### src/rtl/timer_switch_pkg.sv
// rtl/timer_switch_pkg.sv - shared types and defaults for the staircase-light timer
package timer_switch_pkg;

  typedef enum logic {OFF = 1'b0, ON = 1'b1} state_t;

  localparam int DEFAULT_ON_CYCLES = 20;

  // Timer width for a given interval; never narrower than one bit so ON_CYCLES=1 still builds.
  function automatic int timer_width(input int on_cycles);
    return (on_cycles > 1) ? $clog2(on_cycles) : 1;
  endfunction

endpackage

### src/rtl/timer_switch_rise_detect.sv
// rtl/timer_switch_rise_detect.sv - one-cycle rising-edge pulse on a synchronous level input
module rise_detect (
  input  logic clk,
  input  logic rst_n,
  input  logic d,
  output logic rise
);

  logic d_q;

  // Remember last cycle's level; reset to 0 so a level already high at reset release counts as a rise.
  always_ff @(posedge clk or negedge rst_n) begin
    if (!rst_n) begin
      d_q <= 1'b0;
    end else begin
      d_q <= d;
    end
  end

  assign rise = d & ~d_q;

endmodule

### src/rtl/timer_switch.sv
// rtl/timer_switch.sv - staircase-light timer top; optional assertions under TIMER_SWITCH_SVA_EN
module timer_switch
  import timer_switch_pkg::*;
#(
  parameter int ON_CYCLES = DEFAULT_ON_CYCLES
) (
  input  logic clock_1Hz,
  input  logic reset_n,
  input  logic btn,
  output logic light
);

  localparam int TW = timer_width(ON_CYCLES);
  localparam logic [TW-1:0] RELOAD = TW'(ON_CYCLES - 1);

  logic          rise;
  state_t        state;
  state_t        state_d;
  logic [TW-1:0] timer;
  logic [TW-1:0] timer_d;
  logic          light_q;

  rise_detect u_rise_detect (
    .clk   (clock_1Hz),
    .rst_n (reset_n),
    .d     (btn),
    .rise  (rise)
  );

  // Next state: any rise reloads the full interval; otherwise count down and drop out at zero.
  always_comb begin
    state_d = state;
    timer_d = timer;
    if (rise) begin
      state_d = ON;
      timer_d = RELOAD;
    end else if (state == ON) begin
      if (timer != '0) begin
        timer_d = timer - TW'(1);
      end else begin
        state_d = OFF;
        timer_d = '0;
      end
    end else begin
      timer_d = '0;
    end
  end

  // State, timer and lamp registers; reset clears the lamp immediately and discards any interval.
  always_ff @(posedge clock_1Hz or negedge reset_n) begin
    if (!reset_n) begin
      state   <= OFF;
      timer   <= '0;
      light_q <= 1'b0;
    end else begin
      state   <= state_d;
      timer   <= timer_d;
      light_q <= (state_d == ON);
    end
  end

  assign light = light_q;

`ifdef TIMER_SWITCH_SVA_EN
  a_rise_holds : assert property (@(posedge clock_1Hz) disable iff (!reset_n)
    rise |=> light [* ON_CYCLES]);

  a_fall_origin : assert property (@(posedge clock_1Hz) disable iff (!reset_n)
    $fell(light) |-> $past(btn, ON_CYCLES + 1) && !$past(btn, ON_CYCLES + 2));

  a_off_timer_zero : assert property (@(posedge clock_1Hz) disable iff (!reset_n)
    (state == OFF) |-> (timer == '0));

  a_light_state : assert property (@(posedge clock_1Hz) disable iff (!reset_n)
    light == (state == ON));
`else
`endif

endmodule

### config.mk
export PLATFORM = ihp-sg13g2
export DESIGN_NAME = timer_switch
export DESIGN_NICKNAME = d
export VERILOG_FILES = /design/src/rtl/timer_switch_pkg.sv /design/src/rtl/timer_switch_rise_detect.sv /design/src/rtl/timer_switch.sv
export SDC_FILE = /design/constraint.sdc
export NUM_CORES = 1
export LEC_CHECK = 0
export ABC_AREA = 1
export BUFFER_PORTS_ARGS = -buffer_cell sg13g2_buf_2
export CORE_AREA = 25 25 88 91
export CTS_BUF_LIST = sg13g2_buf_16
export CTS_CLUSTER_SIZE = 5
export DETAILED_ROUTE_END_ITERATION = 8
export DIE_AREA = 0 0 113 116
export HOLD_SLACK_MARGIN = 0.08
export PLACE_DENSITY = 0.35
export SYNTH_ARGS = -nofsm -noshare
export SYNTH_HDL_FRONTEND = slang
export SYNTH_SLANG_ARGS = --single-unit
### constraint.sdc
create_clock -name clock_1Hz -period 1.1 [get_ports clock_1Hz]
set_clock_uncertainty 0.2 [all_clocks]
set_input_delay 0 -clock clock_1Hz [delete_from_list [all_inputs] [get_ports clock_1Hz]]
set_output_delay 0 -clock clock_1Hz [all_outputs]
set_load 0.02 [all_outputs]
==> impl_metrics.env, run 1 <==
export IMPL_ys_ff_latch=7
export IMPL_max_slew_worst_pin_slew_ps=202.0
export IMPL_synth_compound_area_share_pct=0
export IMPL_finalPower_mw=1.256
export IMPL_timing_slew_headroom_pct=91.94
export IMPL_hold_class="flip-flop to flip-flop"
export IMPL_synth_lib_cells_used_distinct=9
export IMPL_power_share_sequential_pct=42.8
export IMPL_initial_utilization_pct=13.62
export IMPL_netlist_top_cells_area="dfrbpq_1, nand2_1, nand3_1, xnor2_1, inv_1"
export IMPL_synth_top_cell_area_share_pct=62.79
export IMPL_clock_share_of_power_pct=39.4
export IMPL_drt_pass1_iter_count=2
export IMPL_most_frequent_standard_cell_in_the_layout_excluding_fill_and_tap_cells="nand2_1"
export IMPL_n_tap_cell=0
export IMPL_grtUsageTotal_pct=1.080
export IMPL_clk_insertion_delay_late_ps=120
export IMPL_setup_total_negative_slack_ps=0
export IMPL_fp_dieW_um=113
export IMPL_post_route_min_period_ps=956.1
export IMPL_antenna_found_initial=0
export IMPL_power_switching_uw=254.5
export IMPL_path_max_fanout=4
export IMPL_cts_post_setup_buffers_inserted=0
export IMPL_critical_path_required_ps=900
export IMPL_placed_cell_area_um2=573.4
export IMPL_die_area_mm2=0.01311
export IMPL_drtAntennaViolNets=0
export IMPL_power_per_cell_area_mw_per_mm2=1680
export IMPL_ys_seq_area_share_pct=62.79
export IMPL_globalRouteOverflowTotal=0
export IMPL_worst_slack_ps=143.9
export IMPL_power_combinational_fraction_pct=17.9
export IMPL_postCtsResizedCells=0
export IMPL_core_area_mm2=0.004010
export IMPL_wire_per_inst_um=19.98
export IMPL_timing_critical_path_from_type="flip-flop"
export IMPL_cts_tree="done"
export IMPL_cap_violations=0
export IMPL_yosys_area_share_xor_xnor_pct=5.316
export IMPL_drt_drc_violations_left=0
export IMPL_synth_simple_area_share_pct=27.91
export IMPL_syn_num_nets=34
export IMPL_syn_to_final_growth_pct=36.88
export IMPL_max_clock_path_buffers=2
export IMPL_timing_hold_violations_final=0
export IMPL_endpoint_kind="flip-flop"
export IMPL_syn_avg_cell_area_um2=17.62
export IMPL_fin_area_um2=747.5
export IMPL_detailedRoute_firstIterationViolations=5
export IMPL_netSwitchingFraction_pct=20.27
export IMPL_total_leakage_power_nw=207.7
export IMPL_dieHeight_um=116
export IMPL_cts_hold_buffers=2
export IMPL_cts_buffers_inserted=3
export IMPL_htreeDepth=1
export IMPL_hold_depth=2
export IMPL_finalSetupViolations=0
export IMPL_critPathArrivalTime_ps=760
export IMPL_clock_sink_count=7
export IMPL_placement_rows=17
export IMPL_final_min_period_over_clock_period_pct=86.92
export IMPL_clk_pin_slew_ps=20
export IMPL_final_cell_mix="nand2_1, dfrbpq_1, inv_1, nand3_1"
export IMPL_layout_nets=44
export IMPL_route_vias_total=214
export IMPL_run_status="complete, no violations"
export IMPL_syn_area_um2=546.1
export IMPL_vdd_ir_drop_worst_mv=4.383
export IMPL_max_freq_mhz=1046
export IMPL_antenna_cells=0
export IMPL_p_int_mw=1.001
export IMPL_hpwl_after_detailed_placement_um=615.4
export IMPL_slew_violations=0
export IMPL_grt_pass1_wl_mm=1.296
export IMPL_yosys_mux_area_fraction_pct=0
export IMPL_placement_setup_worst_slack_ps=140.3
export IMPL_num_io_pins=4
export IMPL_worstSetupPathType="flip-flop to flip-flop"
export IMPL_largest_family_of_logic_cells_by_synthesized_area="simple AND/OR/NAND/NOR gates"
export IMPL_synth_warning_count=1
export IMPL_root_buffer="buf_16"
export IMPL_postSynthCellCount=31
export IMPL_grt_pass1_vias=233
export IMPL_worst_r2r_cell_count=4
export IMPL_grt_setup_unrepaired="no"
export IMPL_gpl_congestion=0.4531
export IMPL_detail_route_vias_per_cell=5.350
export IMPL_synth_area_leader_cell="dfrbpq_1"
export IMPL_placement_io_buffers=3
export IMPL_routed_wirelength_um=799
export IMPL_grt_start_max_net_pins=8
export IMPL_pins_over_their_fanout_limit=0
export IMPL_drive_gt1_share_pct=17.50
-- Yosys cell counts --
library cell  number
inv_1              4
nor2_2             1
xnor2_1            2
nand2b_1           1
nand2_1            8
nand3_1            5
nand4_1            1
nor2b_1            2
dfrbpq_1           7
-- final cells by class --
class | instances | area (um^2)
fillers | 294 | 3262
flip-flops and latches | 7 | 342.9
multi-input cells | 20 | 181.4
clock buffers | 3 | 136.1
repair buffers | 5 | 59.88
inverters | 4 | 21.77
clock inverters | 1 | 5.443
-- path summary, 6_finish.rpt --
| check | from | end | slack, ps |
|---|---|---|---|
| min in group asynchronous | reset_n | timer[4] | 290 |
| worst max-delay path | timer[0] | timer[2] | 140 |
| worst max register to register | timer[0] | timer[2] | 140 |
| worst min register to register | timer[4] | timer[4] | 90 |
| worst min-delay path | timer[4] | timer[4] | 90 |
| max in group asynchronous | reset_n | timer[3] | 390 |
-- routing by layer --
layer	routed length [um]	GRT usage, %	part of all wire, %	vias to the layer above
Metal1	-	-	-	123
Metal2	372	2.039	47	89
Metal3	418	2.240	52	2
Metal4	7	0	0.88	0
Metal5	0	0	0	-
-- state kept, by name, summed over array words and instances, names as in the netlist --
signal and flops:
timer 5, u_rise_detect.d_q 1, light 1
-- kinds of logic (layout without fill, tap and decap cells) --
family	after synthesis	after routing
flip-flops	7	7
buffers and inverters	4	13
AND/OR/NAND/NOR	18	18
XOR/XNOR	2	2
-- critical path, stage by stage (launching register included) --
cell,delay (ps)
dfrbpq_1,190
nor2_2,100
nand4_1,200
nand3_1,90
nor2b_1,40
-- stage by stage --
stage               cells  hold slack (ps)  utilization, %
floorplan              31           -167.8               -
global placement       34           -99.92           14.30
CTS                    40            94.58           18.64
global route           40            124.3           18.64
detailed placement     34           -99.04           14.30
finish                 40            88.60           18.64
-- power groups by stage --
| stage | logic, mW | clock network, mW | registers (mW) |
|---|---|---|---|
| after global placement | 0.230 | 0 | 0.542 |
| final | 0.224 | 0.494 | 0.537 |
| after global routing | 0.256 | 0.513 | 0.551 |
| after CTS | 0.228 | 0.500 | 0.539 |
| after detailed placement | 0.222 | 0 | 0.541 |
| after floorplan | 0.166 | 0 | 0.540 |
(Power assumes the default switching activity.)
==> inputs of run 2 (changes only) <==
==> constraint.sdc (replaced) <==
create_clock -name clock_1Hz -period 1.1 [get_ports clock_1Hz]
set_clock_uncertainty 0.2 [all_clocks]
set_input_delay 0.22 -clock clock_1Hz [delete_from_list [all_inputs] [get_ports clock_1Hz]]
set_output_delay 0.22 -clock clock_1Hz [all_outputs]
set_load 0.02 [all_outputs]
==> run 2 against run 1 <==
Cell area fell by 1.2%. Sequential power barely moved. Non-clock buffer count did not move. First-iteration DRC count is 80% higher. Sequential share of layout area increased by 0.56 points. Worst setup slack improved by 17 ps. Via count fell by 1.9%. Final cell count did not move. Die area unchanged. Count of clock-buffer cells in the layout stayed put. Critical path depth stayed put. Combinational power hardly changed. Critical path type unchanged. Highest routed layer is now Metal3.
==> impl_metrics.env, run 2 (synthesis gave the netlist of run 1 again) <==
export IMPL_run_status="complete, no violations"
export IMPL_gpl_congestion=0.4531
export IMPL_placement_io_buffers=3
export IMPL_initial_utilization_pct=13.62
export IMPL_path_max_fanout=4
export IMPL_power_per_cell_area_mw_per_mm2=1699
export IMPL_timing_slew_headroom_pct=92.61
export IMPL_drt_drc_violations_left=0
export IMPL_timing_rr_end="timer[2]"
export IMPL_worst_r2r_cell_count=4
export IMPL_detail_route_vias_per_cell=5.250
export IMPL_fp_dieW_um=113
export IMPL_core_area_mm2=0.004010
export IMPL_clk_pin_slew_ps=20
export IMPL_max_slew_worst_pin_slew_ps=185.2
export IMPL_netSwitchingFraction_pct=20.28
export IMPL_detailedRoute_firstIterationViolations=9
export IMPL_wire_per_inst_um=19.33
export IMPL_worstPathBufferInverterCount=0
export IMPL_largest_register_ff_count=5
export IMPL_max_clock_path_buffers=2
export IMPL_grt_pass1_vias=241
export IMPL_antenna_cells=0
export IMPL_die_area_mm2=0.01311
export IMPL_most_frequent_standard_cell_in_the_layout_excluding_fill_and_tap_cells="nand2_1"
export IMPL_num_io_pins=4
export IMPL_total_leakage_power_nw=208.2
export IMPL_critical_path_startpoint="timer[0]"
export IMPL_grt_start_max_net_pins=8
export IMPL_setup_total_negative_slack_ps=0
export IMPL_worst_path_largest_cell_delay_ps=190
export IMPL_endpoint_kind="flip-flop"
export IMPL_drive_gt1_share_pct=17.50
export IMPL_grtUsageTotal_pct=1.080
export IMPL_p_int_uw=1000
export IMPL_crit_reg2reg_launch="timer[0]"
export IMPL_placement_setup_worst_slack_ps=154.8
export IMPL_worst_path_dominant_cell_family="simple AND/OR/NAND/NOR gates"
export IMPL_drtAntennaViolNets=0
export IMPL_worstSetupPathType="flip-flop to flip-flop"
export IMPL_clock_sink_count=7
export IMPL_grt_setup_unrepaired="no"
export IMPL_worst_slack_ps=161.3
export IMPL_syn_to_final_growth_pct=35.22
export IMPL_finalSetupViolations=0
export IMPL_layout_nets=44
export IMPL_grt_pass1_wl_mm=1.310
export IMPL_htreeDepth=1
export IMPL_timing_critical_path_from_type="flip-flop"
export IMPL_route_vias_total=210
export IMPL_final_min_period_over_clock_period_pct=85.33
export IMPL_globalRouteOverflowTotal=0
export IMPL_max_freq_mhz=1065
export IMPL_pins_over_their_fanout_limit=0
export IMPL_post_route_min_period_ps=938.7
export IMPL_cap_violations=0
export IMPL_final_cell_mix="nand2_1, dfrbpq_1, inv_1, nand3_1"
export IMPL_timing_hold_violations_final=0
export IMPL_hold_depth=2
export IMPL_antenna_found_initial=0
export IMPL_routed_wirelength_um=773
export IMPL_critical_path_required_ps=900
export IMPL_cts_post_setup_buffers_inserted=0
export IMPL_placed_cell_area_um2=580.6
export IMPL_worstPathCellList="nor2_2 > nand4_1 > nand3_1 > nor2b_1"
export IMPL_clock_share_of_power_pct=39.6
export IMPL_clk_insertion_delay_late_ps=120
export IMPL_hold_class="flip-flop to flip-flop"
export IMPL_power_switching_uw=254.4
export IMPL_cts_buffers_inserted=3
export IMPL_vdd_ir_drop_worst_mv=5.641
export IMPL_slew_violations=0
export IMPL_dieHeight_um=116
export IMPL_worstHoldStart="timer[4]"
export IMPL_placed_cells_incl_taps=35
export IMPL_cts_tree="done"
export IMPL_power_combinational_fraction_pct=17.6
export IMPL_drt_pass1_iter_count=2
export IMPL_placement_rows=17
export IMPL_timing_reg2reg_setup_slack_ps=160
export IMPL_critPathArrivalTime_ps=740
export IMPL_critPathSlowestCell="dfrbpq_1"
export IMPL_top_register="timer"
export IMPL_root_buffer="buf_16"
export IMPL_power_share_sequential_pct=42.7
export IMPL_postCtsResizedCells=0
export IMPL_layoutNonFillerInstCount=40
export IMPL_post_route_util_pct=18.42
export IMPL_n_tap_cell=0
export IMPL_hold_path_endpoint="timer[4]"
export IMPL_fin_area_um2=738.5
[run 2: changes by cell type in the layout (fill, tap and decap cells not counted)]
cell	change
dlygate4sd3_1	-1
buf_1	+1
[run 2: area by class of cell]
class / count / area (um^2)
sequential: 7 / 342.9
clock buffer: 3 / 136.1
multi-input combinational: 20 / 181.4
clock inverter: 1 / 5.443
inverter: 4 / 21.77
fill: 295 / 3271
timing repair buffer: 5 / 50.80
[run 2: repair_timing]
| item | in CTS | in global routing |
|---|---|---|
| endpoints found under the setup margin | 0 | 0 |
| hold buffers | 1 | 0 |
| endpoints found under the hold margin | 1 | 0 |
[run 2: worst max-delay path by stage]
stage | to | slack [ps] | cells after the start
2_1_floorplan | timer[2] | 240 | 4
3_3_place_gp | timer[2] | 160 | 4
3_5_place_dp | timer[2] | 150 | 4
4_1_cts | timer[2] | 150 | 4
5_1_grt | timer[3] | 70 | 4
6_report | timer[2] | 160 | 4
[run 2: routing by layer]
metal   track usage [%]  up-vias  wire (um)
Metal3            2.380        0        428
Metal2            1.864       87        344
Metal1                -      123          -
Metal4                0        0          0
Metal5                0        -          0
[run 2: tightest hold or removal path, stage by stage, from the launching register on]
cell	delay, ps
dfrbpq_1	170
nand3_1	40
nand2_1	40
[run 2: metrics by stage]
stage                     hold slack (ps)  power [mW]
final                               89.93       1.255
after global routing                120.2       1.322
after CTS                           93.05       1.268
after detailed placement            87.20      0.7647
after global placement              89.03      0.7713
after floorplan                     52.23      0.7055
[run 2: power groups by stage]
| stage | combinational [mW] | sequential (mW) | clock (mW) |
|---|---|---|---|
| 3_5_place_dp | 0.224 | 0.540 | 0 |
| 3_3_place_gp | 0.230 | 0.541 | 0 |
| 6_report | 0.221 | 0.536 | 0.497 |
| 2_1_floorplan | 0.166 | 0.540 | 0 |
| 4_1_cts | 0.228 | 0.539 | 0.501 |
| 5_1_grt | 0.261 | 0.549 | 0.512 |
==> inputs of run 3 (changes only) <==
--- a/config.mk
+++ b/config.mk
@@ -7,13 +7,15 @@
 export LEC_CHECK = 0
 export ABC_AREA = 1
 export BUFFER_PORTS_ARGS = -buffer_cell sg13g2_buf_2
+export CELL_PAD_IN_SITES_DETAIL_PLACEMENT = 0
+export CELL_PAD_IN_SITES_GLOBAL_PLACEMENT = 1
 export CORE_AREA = 25 25 88 91
-export CTS_BUF_LIST = sg13g2_buf_16
+export CTS_BUF_LIST = sg13g2_buf_4
 export CTS_CLUSTER_SIZE = 5
 export DETAILED_ROUTE_END_ITERATION = 8
 export DIE_AREA = 0 0 113 116
 export HOLD_SLACK_MARGIN = 0.08
-export PLACE_DENSITY = 0.35
+export PLACE_DENSITY = 0.39
 export SYNTH_ARGS = -nofsm -noshare
 export SYNTH_HDL_FRONTEND = slang
 export SYNTH_SLANG_ARGS = --single-unit
==> run 3 against run 2 <==
Register-to-register slack got worse by 20 ps. Non-clock buffer count fell by 1. Global-route usage fell by 0.094 points. Critical path depth did not move. Highest routed layer is now Metal4. Worst setup slack got worse by 18 ps. Core utilization fell by 2.5 points. Sequential cell count did not move. First-iteration DRC count fell by 67%. Combinational power barely moved.
==> impl_metrics.env, run 3 (synthesis gave the netlist of run 1 again) <==
export IMPL_cts_hold_buffers=1
export IMPL_placement_io_buffers=3
export IMPL_grt_pass1_wl_mm=1.303
export IMPL_antenna_found_initial=0
export IMPL_max_slew_worst_pin_slew_ps=200.5
export IMPL_die_area_mm2=0.01311
export IMPL_worst_path_largest_cell_delay_ps=200
export IMPL_area_sequential_um2=342.9
export IMPL_power_per_cell_area_mw_per_mm2=1437
export IMPL_htreeDepth=1
export IMPL_cap_violations=0
export IMPL_detailedRoute_firstIterationViolations=3
export IMPL_worst_slack_ps=143.0
export IMPL_timing_reg2reg_setup_slack_ps=140
export IMPL_root_buffer="buf_4"
export IMPL_num_io_pins=4
export IMPL_wire_per_inst_um=18.28
export IMPL_cts_tree="done"
export IMPL_routed_wirelength_um=713
export IMPL_syn_to_final_growth_pct=16.94
export IMPL_run_status="complete, no violations"
export IMPL_timing_slew_headroom_pct=92.00
export IMPL_post_route_min_period_ps=957.0
export IMPL_metal4_length_um=3
export IMPL_grt_setup_unrepaired="no"
export IMPL_final_min_period_over_clock_period_pct=87.00
export IMPL_route_vias_total=215
export IMPL_crit_reg2reg_launch="timer[0]"
export IMPL_max_clock_path_buffers=2
export IMPL_postCtsResizedCells=0
export IMPL_fill_cells=297
export IMPL_wl_metal2_um=297
export IMPL_antenna_cells=0
export IMPL_critical_path_required_ps=950
export IMPL_grt_start_max_net_pins=8
export IMPL_largest_register_ff_count=5
export IMPL_fp_dieW_um=113
export IMPL_critPathSlowestCell="dfrbpq_1"
export IMPL_pins_over_their_fanout_limit=0
export IMPL_cts_post_setup_buffers_inserted=0
export IMPL_cts_buffers_inserted=3
export IMPL_path_max_fanout=4
export IMPL_worst_r2r_cell_count=4
export IMPL_final_cell_mix="nand2_1, dfrbpq_1, inv_1, nand3_1"
export IMPL_globalRouteOverflowTotal=0
export IMPL_layout_nets=43
export IMPL_core_area_mm2=0.004010
export IMPL_hpwl_after_detailed_placement_um=559.8
export IMPL_finalPower_uw=917.5
export IMPL_slew_violations=0
export IMPL_worstPathCellList="nor2_2 > nand4_1 > nand3_1 > nor2b_1"
export IMPL_timing_critical_path_from_type="flip-flop"
export IMPL_clock_sink_count=7
export IMPL_worstSetupPathType="flip-flop to flip-flop"
export IMPL_top_register="timer"
export IMPL_detail_route_vias_per_cell=5.513
export IMPL_gpl_congestion=0.4667
export IMPL_n_tap_cell=0
export IMPL_drt_pass1_iter_count=2
export IMPL_placement_rows=17
export IMPL_drtAntennaViolNets=0
export IMPL_total_leakage_power_nw=212.0
export IMPL_drt_drc_violations_left=0
export IMPL_clk_pin_slew_ps=30
export IMPL_critical_path_startpoint="timer[0]"
export IMPL_setup_total_negative_slack_ps=0
export IMPL_critPathArrivalTime_ps=800
export IMPL_timing_hold_violations_final=0
export IMPL_endpoint_kind="flip-flop"
export IMPL_placement_setup_worst_slack_ps=155.1
export IMPL_metal3RoutedLength_um=412
export IMPL_grtUsageTotal_pct=0.9863
export IMPL_hold_class="input pin to asynchronous set/reset pin"
export IMPL_timing_rr_end="timer[3]"
export IMPL_finalSetupViolations=0
export IMPL_dieHeight_um=116
export IMPL_max_freq_mhz=1045
export IMPL_crit_path_end="timer[3]"
export IMPL_vdd_ir_drop_worst_mv=4.890
export IMPL_drive_gt1_share_pct=17.95
export IMPL_most_frequent_standard_cell_in_the_layout_excluding_fill_and_tap_cells="nand2_1"
export IMPL_clk_insertion_delay_late_ps=160
export IMPL_grt_pass1_vias=251
export IMPL_initial_utilization_pct=13.62
export IMPL_multi_input_area_um2=181.4
run 3: changes by cell type in the layout (fill, tap and decap cells not counted):
cell / before / now
buf_1: 1 / 0
buf_16: 3 / 0
buf_4: 0 / 3
run 3: per-stage QoR:
stage	instances	instance area (um^2)	hold slack [ps]	utilization, %
6_report	39	638.7	95.33	15.93
5_1_grt	39	638.7	106.7	15.93
4_1_cts	39	638.7	99.15	15.93
3_5_place_dp	34	573.4	89.89	14.30
3_3_place_gp	34	573.4	86.56	14.30
2_1_floorplan	31	546.1	52.23	-
run 3: critical path, delay by kind of cell (launching register included):
family / cells / cell delay (ps)
and+or+nand+nor: 4 / 450
DFF: 1 / 200
run 3: power breakdown:
group	switching (mW)	internal [mW]	total [mW]
registers	0.0451	0.488	0.533
logic	0.111	0.111	0.222
clock network	0.0593	0.102	0.162
run 3: area by class of cell:
cell class / count / area share [%]
sequential: 7 / 53.69
multi-input combinational: 20 / 28.41
clock buffer: 3 / 6.818
timing repair buffer: 4 / 6.818
inverter: 4 / 3.409
clock inverter: 1 / 0.8523
run 3: worst min path at each step:
| stage | from | end | slack (ps) | cells past startpoint |
|---|---|---|---|---|
| final | reset_n | timer[4] | 100 | 1 |
| after global routing | reset_n | u_rise_detect.d_q | 110 | 1 |
| after CTS | reset_n | light | 100 | 1 |
| after detailed placement | timer[4] | timer[4] | 90 | 2 |
| after global placement | timer[4] | timer[4] | 90 | 2 |
| after floorplan | btn | u_rise_detect.d_q | 50 | 0 |
run 3: per-layer routing:
layer / global-route usage (%) / share of wire, %
Metal2: 1.828 / 42
Metal3: 2.072 / 58
Metal4: 0 / 0.42
Metal5: 0 / 0
